`src/rtl/tnn_popcount_accumulator_if.sv`:
```
// Handshake bundle between the popcount unit, the accumulator and the activation consumer.
interface tnn_popcount_accumulator_if #(
    parameter int ACC_W = 7
);
    logic             in_valid;
    logic             in_ready;
    logic [3:0]       in_pop;
    logic [ACC_W-1:0] thr_lo;
    logic [ACC_W-1:0] thr_hi;
    logic             out_valid;
    logic             out_ready;
    logic [1:0]       out_trit;
    logic [ACC_W-1:0] out_sum;

    modport master (
        output in_valid, in_pop, thr_lo, thr_hi, out_ready,
        input  in_ready, out_valid, out_trit, out_sum
    );

    modport slave (
        input  in_valid, in_pop, thr_lo, thr_hi, out_ready,
        output in_ready, out_valid, out_trit, out_sum
    );
endinterface

```
`src/rtl/tnn_popcount_accumulator.sv`:
```
// Purpose: accumulate CHUNKS popcount beats into a saturated neuron sum, threshold to a trit.
// Latency: out_valid rises one cycle after the final beat is accepted.
// Backpressure: in_ready is low while a result is held; it returns the cycle after the output handshake.
module tnn_popcount_accumulator #(
    parameter int CHUNKS = 8,
    parameter int ACC_W  = 7
) (
    input  logic                       clk,
    input  logic                       rst,
    tnn_popcount_accumulator_if.slave  bus
);
    localparam int               CNT_W   = $clog2(CHUNKS);
    localparam int               SUM_W   = ACC_W + 1;
    localparam logic [ACC_W-1:0] ACC_MAX = '1;
    localparam logic [CNT_W-1:0] LAST    = CNT_W'(CHUNKS - 1);

    typedef enum logic {
        ACCUM = 1'b0,
        HOLD  = 1'b1
    } state_t;

    state_t           state_q, state_d;
    logic [ACC_W-1:0] acc_q;
    logic [CNT_W-1:0] cnt_q;
    logic [ACC_W-1:0] thr_lo_q, thr_hi_q;
    logic [ACC_W-1:0] sum_q;
    logic [1:0]       trit_q;

    logic             beat;
    logic             last_beat;
    logic [SUM_W-1:0] sum_wide;
    logic [ACC_W-1:0] sum_sat;
    logic [1:0]       trit_d;

    always_comb begin
        beat      = bus.in_valid && (state_q == ACCUM);
        last_beat = beat && (cnt_q == LAST);

        // One spare bit catches the carry so saturation never wraps.
        sum_wide = {1'b0, acc_q} + SUM_W'(bus.in_pop);
        sum_sat  = sum_wide[ACC_W] ? ACC_MAX : sum_wide[ACC_W-1:0];

        // +1 wins when thresholds are inverted.
        trit_d = 2'b00;
        if (sum_sat > thr_hi_q) begin
            trit_d = 2'b01;
        end else if (sum_sat < thr_lo_q) begin
            trit_d = 2'b11;
        end

        state_d = state_q;
        case (state_q)
            ACCUM:   if (last_beat) state_d = HOLD;
            HOLD:    if (bus.out_ready) state_d = ACCUM;
            default: state_d = ACCUM;
        endcase
    end

    always_ff @(posedge clk) begin
        if (rst) begin
            state_q  <= ACCUM;
            acc_q    <= '0;
            cnt_q    <= '0;
            thr_lo_q <= '0;
            thr_hi_q <= '0;
            sum_q    <= '0;
            trit_q   <= 2'b00;
        end else begin
            state_q <= state_d;
            if (beat) begin
                if (cnt_q == '0) begin
                    thr_lo_q <= bus.thr_lo;
                    thr_hi_q <= bus.thr_hi;
                end
                if (last_beat) begin
                    acc_q  <= '0;
                    cnt_q  <= '0;
                    sum_q  <= sum_sat;
                    trit_q <= trit_d;
                end else begin
                    acc_q <= sum_sat;
                    cnt_q <= cnt_q + CNT_W'(1);
                end
            end
        end
    end

    // The state flop is a single bit, so both handshake outputs come straight off a register.
    assign bus.in_ready  = (state_q == ACCUM);
    assign bus.out_valid = (state_q == HOLD);
    assign bus.out_sum   = sum_q;
    assign bus.out_trit  = trit_q;
endmodule

```
`src/flat_wrapper.sv`:
```
// flat-port wrapper written by rule: the top's interface ports become plain ports
module tnn_popcount_accumulator_flat 
#(
    parameter int CHUNKS = 8,
    parameter int ACC_W  = 7
)
  (clk, rst, bus_in_valid, bus_in_pop, bus_thr_lo, bus_thr_hi, bus_out_ready, bus_in_ready, bus_out_valid, bus_out_trit, bus_out_sum);
  tnn_popcount_accumulator_if #(.ACC_W(ACC_W)) bus_i ();
  input  logic clk;
  input  logic rst;
  input wire logic [$bits(bus_i.in_valid)-1:0] bus_in_valid;
  input wire logic [$bits(bus_i.in_pop)-1:0] bus_in_pop;
  input wire logic [$bits(bus_i.thr_lo)-1:0] bus_thr_lo;
  input wire logic [$bits(bus_i.thr_hi)-1:0] bus_thr_hi;
  input wire logic [$bits(bus_i.out_ready)-1:0] bus_out_ready;
  output wire logic [$bits(bus_i.in_ready)-1:0] bus_in_ready;
  output wire logic [$bits(bus_i.out_valid)-1:0] bus_out_valid;
  output wire logic [$bits(bus_i.out_trit)-1:0] bus_out_trit;
  output wire logic [$bits(bus_i.out_sum)-1:0] bus_out_sum;
  assign bus_i.in_valid = bus_in_valid;
  assign bus_i.in_pop = bus_in_pop;
  assign bus_i.thr_lo = bus_thr_lo;
  assign bus_i.thr_hi = bus_thr_hi;
  assign bus_i.out_ready = bus_out_ready;
  assign bus_in_ready = bus_i.in_ready;
  assign bus_out_valid = bus_i.out_valid;
  assign bus_out_trit = bus_i.out_trit;
  assign bus_out_sum = bus_i.out_sum;
  tnn_popcount_accumulator #(.CHUNKS(CHUNKS), .ACC_W(ACC_W)) u_core (.clk(clk), .rst(rst), .bus(bus_i));
endmodule
```
`config.mk`:
```
export PLATFORM = ihp-sg13g2
export DESIGN_NAME = tnn_popcount_accumulator_flat
export DESIGN_NICKNAME = d
export VERILOG_FILES = /design/src/rtl/tnn_popcount_accumulator_if.sv /design/src/rtl/tnn_popcount_accumulator.sv /design/src/flat_wrapper.sv
export SDC_FILE = /design/constraint.sdc
export NUM_CORES = 1
export LEC_CHECK = 0
export BUFFER_PORTS_ARGS = -buffer_cell sg13g2_buf_2
export CELL_PAD_IN_SITES_DETAIL_PLACEMENT = 2
export CELL_PAD_IN_SITES_GLOBAL_PLACEMENT = 2
export CORE_MARGIN = 22
export CORE_UTILIZATION = 30
export CTS_BUF_LIST = sg13g2_buf_2 sg13g2_buf_4 sg13g2_buf_8
export DETAILED_ROUTE_END_ITERATION = 6
export PLACE_DENSITY_LB_ADDON = 0.15
export RECOVER_POWER = 50
export SYNTH_ARGS = -nofsm -noshare
export SYNTH_HDL_FRONTEND = slang
export SYNTH_SLANG_ARGS = --single-unit
```
`constraint.sdc`:
```
create_clock -name clk -period 1.3 [get_ports clk]
set_input_delay 0.26 -clock clk [delete_from_list [all_inputs] [get_ports clk]]
set_output_delay 0.26 -clock clk [all_outputs]
set_load 0.1 [all_outputs]
```
Word level (Yosys, flattened, before mapping) --
Index checks and enable logic that the tools add are counted.
Cells by class: order comparisons 2, muxes and demuxes 8, bitwise operators 1, eq/ne operators 1, $add $sub $neg 2, reduce and logical (&&, ||, !) cells 5
Operators with widths (number):
- 2-to-1 mux 7 bit | 2
- adder 7 x 4 -> 8 bit | 1
- greater-than comparator 7 bit | 1
- < comparator 7 bit | 1
- 2-to-1 mux 2 bit | 2
- AND reduction 2 bit | 2
- adder 3 x 1 -> 3 bit, second input constant | 1
- == test 3 bit, second input constant | 1
- logical NOT 3 bit | 1
- 2-to-1 mux 3 bit | 1
- logical AND 1 bit | 2
- 2-to-1 mux 1 bit | 2
- case mux 1 bit (2 select lines) | 1
- inverter 1 bit | 1
Word-level totals: output and inout bits 11, logic and storage cells 26, register bits 34, input bits 22

Depth between registers and ports, before layout --
Gate-level depths: netlist of the first run.
depth after elaboration 5, gate-level depth with buffers 9, mapped depth without buffers 8

Worst setup path after synthesis of the first run --
OpenSTA, ideal clock, no wires.
kind flip-flop to flip-flop, from register u_core.state_q, in the netlist u_core.bus.out_valid, to register u_core.trit_q[0], in the netlist u_core.bus.out_trit[0], period minus slack after synthesis 2.039 ns, path buffers 1, setup slack -0.739 ns, required time 1.162 ns, data arrival time 1.901 ns, stages on the path, launching flop included 10, path through dfrbpq_1 > inv_1 > nand2_1 > or2_1 > buf_1 > a21o_1 > a221oi_1 > a221oi_1 > nor2b_1 > a221oi_1
Between the ends: word-level cells in the longest chain between the ends 4
RTL lines:
- from (decl) | line tnn_popcount_accumulator.sv:22 | state_t state_q, state_d;
- from (signal assigned) | line tnn_popcount_accumulator.sv:69 | state_q <= state_d;
- inverter 1 bit (*)
- net bus_in_ready | line flat_wrapper.sv:16 | output wire logic [$bits(bus_i.in_ready)-1:0] bus_in_ready;
- logical AND 1 bit (*) | line tnn_popcount_accumulator.sv:36 | beat = bus.in_valid && (state_q == ACCUM);
- logical AND 1 bit | line tnn_popcount_accumulator.sv:37 | last_beat = beat && (cnt_q == LAST);
- AND reduction 2 bit (no line) (*)
- to (signal assigned) | line tnn_popcount_accumulator.sv:79 | trit_q <= trit_d;
- to (decl) | line tnn_popcount_accumulator.sv:27 | logic [1:0] trit_q;
The timed path passes the listed nets; every way through them passes the cells marked *. A chain may end at the register's enable or synchronous reset.

Final worst setup path of the first run --
from register u_core.acc_q[1], to register u_core.trit_q[0], in the netlist u_core.bus.out_trit[0]
Between the ends: word-level cells in the longest chain between the ends 5, elaborated cells on any way between the ends 6
RTL lines:
- from (decl) | line tnn_popcount_accumulator.sv:23 | logic [ACC_W-1:0] acc_q;
- from (signal assigned) | line tnn_popcount_accumulator.sv:81 | acc_q <= sum_sat;
- adder 7 x 4 -> 8 bit (*) | line tnn_popcount_accumulator.sv:40 | sum_wide = {1'b0, acc_q} + SUM_W'(bus.in_pop);
- 2-to-1 mux 7 bit (*) | line tnn_popcount_accumulator.sv:41 | sum_sat = sum_wide[ACC_W] ? ACC_MAX : sum_wide[ACC_W-1:0];
- < comparator 7 bit | line tnn_popcount_accumulator.sv:47 | end else if (sum_sat < thr_lo_q) begin
- 2-to-1 mux 2 bit | line tnn_popcount_accumulator.sv:47
- 2-to-1 mux 2 bit (*) | line tnn_popcount_accumulator.sv:45 | if (sum_sat > thr_hi_q) begin
Mark *: on every way between the ends. The rest lies on a longest branch, timed or not.

==> results of run 1 <==
## through the flow
step	area, um2	hold slack, ns
2_1_floorplan	4000	0.278
3_3_place_gp	4760	0.290
3_5_place_dp	4760	0.290
4_1_cts	5000	0.190
5_1_grt	5120	0.183
6_report	5120	0.199
## flip-flops by register name, summed over array words and instances, names as in the netlist
register,cells
u_core.bus.out_trit,2
u_core.thr_hi_q,7
u_core.thr_lo_q,7
u_core.bus.out_sum,7
u_core.cnt_q,3
u_core.bus.out_valid,1
u_core.acc_q,7
## layout by cell type, fill, tap and decap left out, types with 4 or more instances in the layout
master	instances
dfrbpq_1	32
buf_2	28
and3_1	4
tiehi	34
a21oi_1	23
inv_1	19
a22oi_1	8
buf_4	10
nor2_1	30
or2_1	7
nand2_1	42
xor2_1	5
nor2_2	4
a221oi_1	10
nor3_1	6
xnor2_1	5
o21ai_1	16
nand3_1	8
buf_1	83
nor3_2	4
and2_1	4
## area by class of cell
class	instances	area (um2)	area share, %
Timing Repair Buffer	115	942	18.4
Clock inverter	6	32.7	0.638
Tie cell	34	247	4.82
Sequential cell	34	1670	32.6
Multi-Input combinational cell	206	2010	39.2
Inverter	14	88.9	1.74
Clock buffer	9	131	2.55
## metal layers
metal   GRT usage [%]  share of wire, %  up-vias
Metal5              0             0.010        -
Metal4              0              0.48        2
Metal3           8.57                42       16
Metal2           15.1                57      965
Metal1              -                 -     1217
## worst max-delay path, cell delays in order, from the launching register on
cell      delay (ns)
dfrbpq_2        0.21
a22oi_1         0.16
buf_1           0.11
or2_1           0.11
a221oi_1        0.15
buf_2           0.13
buf_1           0.08
nand3_1         0.14
nor3_2          0.12
a221oi_1        0.07
nor2b_1         0.10
a221oi_1        0.13
## kinds of logic (layout without fill, tap and decap cells)
family / count (synthesis) / after routing / synth area share, %
and+or+nand+nor: 132 / 132 / 29.6
AOI/OAI and AO/OA: 63 / 63 / 17.6
DFF: 34 / 34 / 44.5
buffers and inverters: 23 / 144 / 3.78
xor gates and xnor gates: 10 / 10 / 3.88
other: 1 / 34 / 0.194
muxes: 1 / 1 / 0.485
## repair_timing
item                                    in CTS  in global routing
pin swaps                                   10                 14
setup buffers                                7                 10
endpoints found under the setup margin       6                 13
hold endpoints to repair                     0                  0
gates resized for setup                      8                 17
## power by group through the flow
stage	Combinational [mW]	Clock (mW)	Sequential, mW
floorplan	0.188	0	1.52
global placement	0.327	0	1.52
finish	0.373	0.540	1.51
global route	0.420	0.605	1.51
CTS	0.356	0.563	1.50
detailed placement	0.337	0	1.52
## final timing paths
| check | slack (ns) | end | from |
|---|---|---|---|
| hold / removal | 0.20 | u_core.thr_lo_q[6] | bus_thr_lo[6] |
| setup / recovery | -0.36 | u_core.bus.out_trit[0] | u_core.acc_q[1] |
| setup reg to reg | -0.36 | u_core.bus.out_trit[0] | u_core.acc_q[1] |
| hold reg to reg | 0.30 | u_core.thr_hi_q[4] | u_core.thr_hi_q[4] |
==> impl_metrics.env, run 1 <==
export IMPL_status="finished, violations left"
export IMPL_violations="setup timing"
export IMPL_cts_root_buffer="buf_4"
export IMPL_critPathRequiredTime_ns=1.39
export IMPL_gp_congestion=0.510
export IMPL_crit_type="reg2reg"
export IMPL_cts_hold_buffers=0
export IMPL_path_clk_slew_ns=0.04
export IMPL_die_w_um=156
export IMPL_rsz0062_at_grt="true"
export IMPL_switchingPower_uw=505
export IMPL_fin_util_pct=41.9
export IMPL_fmax_mhz=602
export IMPL_avgViaCountPerCell=5.26
export IMPL_yosysUniqueCellTypes=26
export IMPL_clock_skew_final_ns=0.00621
export IMPL_drv_fanout=0
export IMPL_ys_seq_elements=34
export IMPL_total_power_mw=2.42
export IMPL_finalMaxSlewViolations=0
export IMPL_cp_arrival_ns=1.75
export IMPL_first_pass_iters=5
export IMPL_power_internal_mw=1.91
export IMPL_wl_metal4_um=47
export IMPL_p_leak_nw=444
export IMPL_synthTopCellsByArea="dfrbpq_1 44%, nand2_1 8.7%, nor2_1 6.6%"
export IMPL_fin_cells=418
export IMPL_syn_inst=264
export IMPL_drc=0
export IMPL_tritoncts="done"
export IMPL_slew_headroom_pct=82.9
export IMPL_grt_max_degree=9
export IMPL_synth_top_cells_by_count="45 x nand2_1, 34 x dfrbpq_1, 34 x nor2_1"
export IMPL_io_pins=33
export IMPL_min_period_ns=1.66
export IMPL_synth_most_common_cell="nand2_1"
export IMPL_ir_drop_mv=5.12
export IMPL_clock_latency_ns=0.23
export IMPL_synth_main_ff_cell="dfrbpq_1"
export IMPL_ff2ff_path_depth=11
export IMPL_wirelength_mm=9.80
export IMPL_clkSinkCount=34
export IMPL_holdCritPathClass="in2reg"
export IMPL_setup_ws_ns=-0.362
export IMPL_power_density_mw_per_mm2=473
export IMPL_max_cap_violations=0
export IMPL_final_setup_tns_ns=-1.04
export IMPL_nFillCells=887
export IMPL_worst_slew_pin_slew_ns=0.429
export IMPL_detail_route_antenna_nets=0
export IMPL_die_h_um=156
export IMPL_swShare_pct=20.9
export IMPL_io_buffers=32
export IMPL_yosys_area_top_type_share_pct=44.5
export IMPL_htreeDepth=3
export IMPL_num_antenna_cells=0
export IMPL_dp_cells=387
export IMPL_area_growth_pct=36.6
export IMPL_rows=29
export IMPL_grtUsageTotal_pct=5.72
export IMPL_wl_metal3_mm=4.13
export IMPL_pre_cts_ws_ns=-0.495
export IMPL_combPwrFrac_pct=15.4
export IMPL_drtIter0Drc=75
export IMPL_die_area_mm2=0.0243
export IMPL_netlist_area_mm2=0.00374
export IMPL_synth_area_leader_cell="dfrbpq_1"
export IMPL_yosys_warnings=1
export IMPL_drive_above_1_share_pct=15.1
export IMPL_numCtsBuffers=9
export IMPL_routedWlPerCell_um=23.4
export IMPL_avgSynthCellArea_um2=14.2
export IMPL_power_frac_clock_pct=22.3
export IMPL_num_vias=2200
export IMPL_clock_path_buffers=2
export IMPL_n_tap_cell=0
export IMPL_power_frac_seq_pct=62.2
export IMPL_grt_overflow=0
export IMPL_start_util_pct=30.7
export IMPL_finalHoldViolations=0
export IMPL_min_delay_path_depth=3
export IMPL_setup_viol=6
export IMPL_ys_seq_area_share_pct=44.5
export IMPL_path_max_fanout=6
export IMPL_start_kind="flip-flop"
export IMPL_core_area_mm2=0.0122
export IMPL_antenna_found_initial=0
export IMPL_num_nets_final=436
export IMPL_wirelength_metal2_mm=5.62
export IMPL_worstSetupEndpointType="flip-flop"
export IMPL_grt_pass1_wl_mm=15.6
export IMPL_grt_pass1_vias=2455
export IMPL_dp_hpwl_mm=7.89
export IMPL_fin_crit_sh_pct=128
No activity file was read; power rests on OpenSTA's default activity.
==> run 2: changes to the inputs <==
MAX_ROUTING_LAYER = Metal4   (was default)
==> impl_metrics.env, run 2 (synthesis gave the netlist of run 1 again) <==
export IMPL_reg2reg_setup_slack_ns=-0.37
export IMPL_finalHoldViolations=0
export IMPL_final_setup_tns_ns=-1.07
export IMPL_endpoint="u_core.bus.out_trit[0]"
export IMPL_power_internal_mw=1.91
export IMPL_holdCritPathClass="in2reg"
export IMPL_nFillCells=887
export IMPL_combPwrFrac_pct=15.4
export IMPL_drtIter0Drc=62
export IMPL_path_clk_slew_ns=0.04
export IMPL_dp_cells=387
export IMPL_grt_max_degree=9
export IMPL_detail_route_antenna_nets=0
export IMPL_final_area_mm2=0.00512
export IMPL_cts_root_buffer="buf_4"
export IMPL_drc=0
export IMPL_final_cell_mix="83 x buf_1, 42 x nand2_1, 34 x tiehi, 32 x dfrbpq_1, 30 x nor2_1"
export IMPL_first_pass_iters=4
export IMPL_fmax_mhz=600
export IMPL_min_period_ns=1.67
export IMPL_regArea_mm2=0.00167
export IMPL_min_from="bus_thr_lo[6]"
export IMPL_gp_congestion=0.631
export IMPL_core_area_mm2=0.0122
export IMPL_ir_drop_mv=5.12
export IMPL_p_leak_nw=444
export IMPL_max_cap_violations=0
export IMPL_slew_headroom_pct=82.9
export IMPL_pre_cts_ws_ns=-0.495
export IMPL_startpoint="u_core.acc_q[1]"
export IMPL_die_w_um=156
export IMPL_drive_above_1_share_pct=15.1
export IMPL_wl_metal4_um=36
export IMPL_power_frac_seq_pct=62.2
export IMPL_clock_skew_final_ns=0.00596
export IMPL_power_density_mw_per_mm2=473
export IMPL_wirelength_metal2_mm=5.59
export IMPL_hold_worst_slack_ns=0.199
export IMPL_swShare_pct=20.9
export IMPL_rsz0062_at_grt="true"
export IMPL_start_kind="flip-flop"
export IMPL_drv_fanout=0
export IMPL_switchingPower_uw=505
export IMPL_die_h_um=156
export IMPL_io_buffers=32
export IMPL_total_power_mw=2.42
export IMPL_grtUsageTotal_pct=7.96
export IMPL_rows=29
export IMPL_routedWlPerCell_um=23.4
export IMPL_wl_metal3_mm=4.14
export IMPL_die_area_mm2=0.0243
export IMPL_num_vias=2201
export IMPL_cp_arrival_ns=1.76
export IMPL_fin_crit_sh_pct=128
export IMPL_path_max_fanout=6
export IMPL_violations="setup timing"
export IMPL_setup_viol=6
export IMPL_wirelength_mm=9.77
export IMPL_worstSetupEndpointType="flip-flop"
export IMPL_status="finished, violations left"
export IMPL_area_growth_pct=36.6
export IMPL_clock_path_buffers=2
export IMPL_worst_slew_pin_slew_ns=0.429
export IMPL_avgViaCountPerCell=5.27
export IMPL_num_nets_final=436
export IMPL_final_common_cell="buf_1"
export IMPL_dp_hpwl_mm=7.89
export IMPL_htreeDepth=3
export IMPL_fin_util_pct=41.9
export IMPL_n_tap_cell=0
export IMPL_finalMaxSlewViolations=0
export IMPL_grt_pass1_wl_mm=15.6
export IMPL_multi_input_area_mm2=0.00201
export IMPL_grt_pass1_vias=2473
export IMPL_clkSinkCount=34
export IMPL_post_dp_cell_area_mm2=0.00476
export IMPL_top_layer_used="Metal4"
export IMPL_critPathRequiredTime_ns=1.39
export IMPL_grt_overflow=0
export IMPL_timing_rr_end="u_core.bus.out_trit[0]"
export IMPL_fin_cells=418
export IMPL_cts_hold_buffers=0
export IMPL_antenna_found_initial=0
export IMPL_ff2ff_path_depth=11
export IMPL_min_delay_path_depth=3
export IMPL_io_pins=33
export IMPL_num_antenna_cells=0
export IMPL_clock_latency_ns=0.23
export IMPL_power_frac_clock_pct=22.3
export IMPL_setup_ws_ns=-0.367
export IMPL_start_util_pct=30.7
export IMPL_numCtsBuffers=9
export IMPL_crit_type="reg2reg"
export IMPL_r2r_start="u_core.acc_q[1]"
export IMPL_tritoncts="done"
run 2: cell counts in the layout (fill, tap and decap cells not counted):
No cell type changed its count.
run 2: worst max-delay path: stages (launching register included):
cell and delay [ns]:
dfrbpq_2 0.21, a22oi_1 0.16, buf_1 0.11, or2_1 0.12, a221oi_1 0.15, buf_2 0.13, buf_1 0.08, nand3_1 0.14
nor3_2 0.12, a221oi_1 0.07, nor2b_1 0.10, a221oi_1 0.13
run 2: routing by layer:
layer   GRT usage [%]  vias to the layer above
Metal2           15.1                      975
Metal3           8.60                       10
Metal1              -                     1216
Metal5              -                        -
Metal4              0                        0
run 2: layout make-up:
cell class	instances	share of cell area (%)
clock buffer	9	2.55
clock inverter	6	0.638
inverter	14	1.74
multi-input combinational	206	39.2
sequential	34	32.6
tie	34	4.82
timing repair buffer	115	18.4
run 2: worst min-delay path by stage:
stage                               endpoint  slack [ns]
after global placement    u_core.thr_hi_q[4]        0.29
after floorplan           u_core.thr_hi_q[4]        0.28
after detailed placement  u_core.thr_hi_q[4]        0.29
final                     u_core.thr_lo_q[6]        0.20
after CTS                 u_core.thr_hi_q[4]        0.19
after global routing      u_core.thr_hi_q[4]        0.18
run 2: power by group through the flow:
stage	sequential (mW)	clock, mW	combinational, mW
after global placement	1.52	0	0.327
after global routing	1.51	0.605	0.420
after detailed placement	1.52	0	0.337
final	1.51	0.540	0.373
after floorplan	1.52	0	0.188
after CTS	1.50	0.563	0.356
run 2: repair_timing:
action,CTS,global route
gates cloned,0,0
pin swaps,10,14
endpoints found under the setup margin,6,13
setup buffers,7,10
gates resized for setup,8,17
==> run 3: changes to the inputs <==
CELL_PAD_IN_SITES_DETAIL_PLACEMENT = default   (was 2)
CELL_PAD_IN_SITES_GLOBAL_PLACEMENT = default   (was 2)
CORE_MARGIN = default   (was 22)
==> impl_metrics.env, run 3 (synthesis gave the netlist of run 1 again) <==
export IMPL_num_vias=2197
export IMPL_io_buffers=32
export IMPL_path_max_fanout=5
export IMPL_drtIter0Drc=141
export IMPL_num_nets_final=436
export IMPL_clock_path_buffers=2
export IMPL_min_to="u_core.thr_hi_q[4]"
export IMPL_fin_cells=418
export IMPL_num_antenna_cells=0
export IMPL_fmax_mhz=642
export IMPL_die_h_um=147
export IMPL_drc=0
export IMPL_n_tap_cell=0
export IMPL_htreeDepth=3
export IMPL_grt_max_degree=9
export IMPL_area_growth_pct=36.3
export IMPL_tritoncts="done"
export IMPL_drive_above_1_share_pct=17.5
export IMPL_final_setup_tns_ns=-0.784
export IMPL_worst_slew_pin_slew_ns=0.422
export IMPL_detail_route_antenna_nets=0
export IMPL_wirelength_mm=8.37
export IMPL_cp_arrival_ns=1.65
export IMPL_setup_viol=6
export IMPL_nFillCells=834
export IMPL_grt_overflow=0
export IMPL_start_kind="flip-flop"
export IMPL_reg2reg_setup_slack_ns=-0.26
export IMPL_power_density_mw_per_mm2=470
export IMPL_drv_fanout=0
export IMPL_fin_util_pct=41.8
export IMPL_fin_crit_sh_pct=120
export IMPL_grt_pass1_wl_mm=13.5
export IMPL_pre_cts_ws_ns=-0.341
export IMPL_r2r_start="u_core.acc_q[1]"
export IMPL_min_period_ns=1.56
export IMPL_clock_latency_ns=0.23
export IMPL_min_from="bus_thr_hi[4]"
export IMPL_first_pass_iters=4
export IMPL_cts_root_buffer="buf_4"
export IMPL_final_cell_mix="80 x buf_1, 38 x nand2_1, 34 x buf_2, 34 x tiehi, 31 x dfrbpq_1"
export IMPL_cpMostUsedCell="a221oi_1"
export IMPL_timing_rr_end="u_core.bus.out_trit[0]"
export IMPL_min_delay_path_depth=3
export IMPL_final_common_cell="buf_1"
export IMPL_routedWlPerCell_um=20.0
export IMPL_slew_headroom_pct=83.2
export IMPL_holdCritPathClass="in2reg"
export IMPL_clock_skew_final_ns=0.00396
export IMPL_grt_use_metal3_pct=8.69
export IMPL_clkSinkCount=34
export IMPL_critPathRequiredTime_ns=1.39
export IMPL_cpPeakStageDelay_ns=0.20
export IMPL_max_cap_violations=0
export IMPL_start_util_pct=30.7
export IMPL_rsz0062_at_grt="true"
export IMPL_rows=29
export IMPL_status="finished, violations left"
export IMPL_gp_congestion=0.583
export IMPL_post_dp_cell_area_mm2=0.00471
export IMPL_use_metal4_pct=0
export IMPL_ff2ff_path_depth=9
export IMPL_io_pins=33
export IMPL_die_area_mm2=0.0215
export IMPL_setup_ws_ns=-0.258
export IMPL_violations="setup timing"
export IMPL_path_clk_slew_ns=0.04
export IMPL_grtUsageTotal_pct=7.73
export IMPL_crit_type="reg2reg"
export IMPL_core_area_mm2=0.0122
export IMPL_final_area_mm2=0.00511
export IMPL_dp_hpwl_mm=6.56
export IMPL_dp_cells=385
export IMPL_ir_drop_mv=6.07
export IMPL_grt_pass1_vias=2340
export IMPL_numCtsBuffers=9
export IMPL_worstSetupEndpointType="flip-flop"
export IMPL_avgViaCountPerCell=5.26
export IMPL_busiest_layer="Metal2"
export IMPL_finalMaxSlewViolations=0
export IMPL_p_leak_nw=450
export IMPL_grt_use_metal2_pct=14.2
export IMPL_antenna_found_initial=0
export IMPL_slowest_stage="dfrbpq_2"
export IMPL_die_w_um=147
export IMPL_cts_hold_buffers=0
export IMPL_cp_cell_sequence="a22oi_1 > buf_1 > or3_2 > and2_1 > a221oi_1 > nand4_1 > nand3_1 > o21ai_1 > a221oi_1"
export IMPL_finalHoldViolations=0
==> run 3: layout make-up <==
class	count	area [um2]	area share (%)
Inverter	14	88.9	1.74
Tie cell	34	247	4.83
Timing Repair Buffer	115	913	17.9
Multi-Input combinational cell	206	2020	39.6
Clock buffer	9	131	2.56
Sequential cell	34	1670	32.7
Clock inverter	6	32.7	0.640
==> run 3: how the worst max path moves through the flow <==
stage,startpoint,endpoint,slack [ns],depth (start not counted)
6_report,u_core.acc_q[1],u_core.bus.out_trit[0],-0.26,9
5_1_grt,u_core.acc_q[1],u_core.bus.out_trit[0],-0.37,11
4_1_cts,u_core.acc_q[1],u_core.bus.out_trit[0],-0.20,8
3_5_place_dp,bus_in_pop[1],u_core.bus.out_trit[1],-0.34,10
3_3_place_gp,bus_in_pop[1],u_core.bus.out_trit[0],-0.32,10
2_1_floorplan,bus_in_pop[1],u_core.bus.out_trit[0],-0.09,8
==> run 3: timing repair <==
action | CTS | global route
gates resized for setup | 7 | 26
pin swaps | 10 | 19
endpoints found under the setup margin | 6 | 16
endpoints found under the hold margin | 0 | 0
setup buffers | 15 | 9
==> run 3: worst max-delay path, delay by kind of cell (launching register included) <==
family | cells | cell delay [ns]
AOI/OAI and AO/OA | 4 | 0.58
and+or+nand+nor | 4 | 0.51
DFF | 1 | 0.20
buffers and inverters | 1 | 0.12
==> run 3: report_power, final <==
group / switching (mW) / internal (mW)
clock: 0.265 / 0.267
combinational: 0.197 / 0.164
sequential: 0.0293 / 1.48
total: 0.491 / 1.91
==> run 3: layer usage <==
metal,wire length [um],up-vias
Metal1,-,1213
Metal2,4540,956
Metal3,3630,28
Metal4,196,0
Metal5,0,-
==> run 3: through the flow <==
| step | hold slack (ns) | total power [mW] |
|---|---|---|
| finish | 0.193 | 2.40 |
| global route | 0.159 | 2.53 |
| CTS | 0.176 | 2.40 |
| detailed placement | 0.300 | 1.84 |
| global placement | 0.291 | 1.83 |
| floorplan | 0.278 | 1.70 |
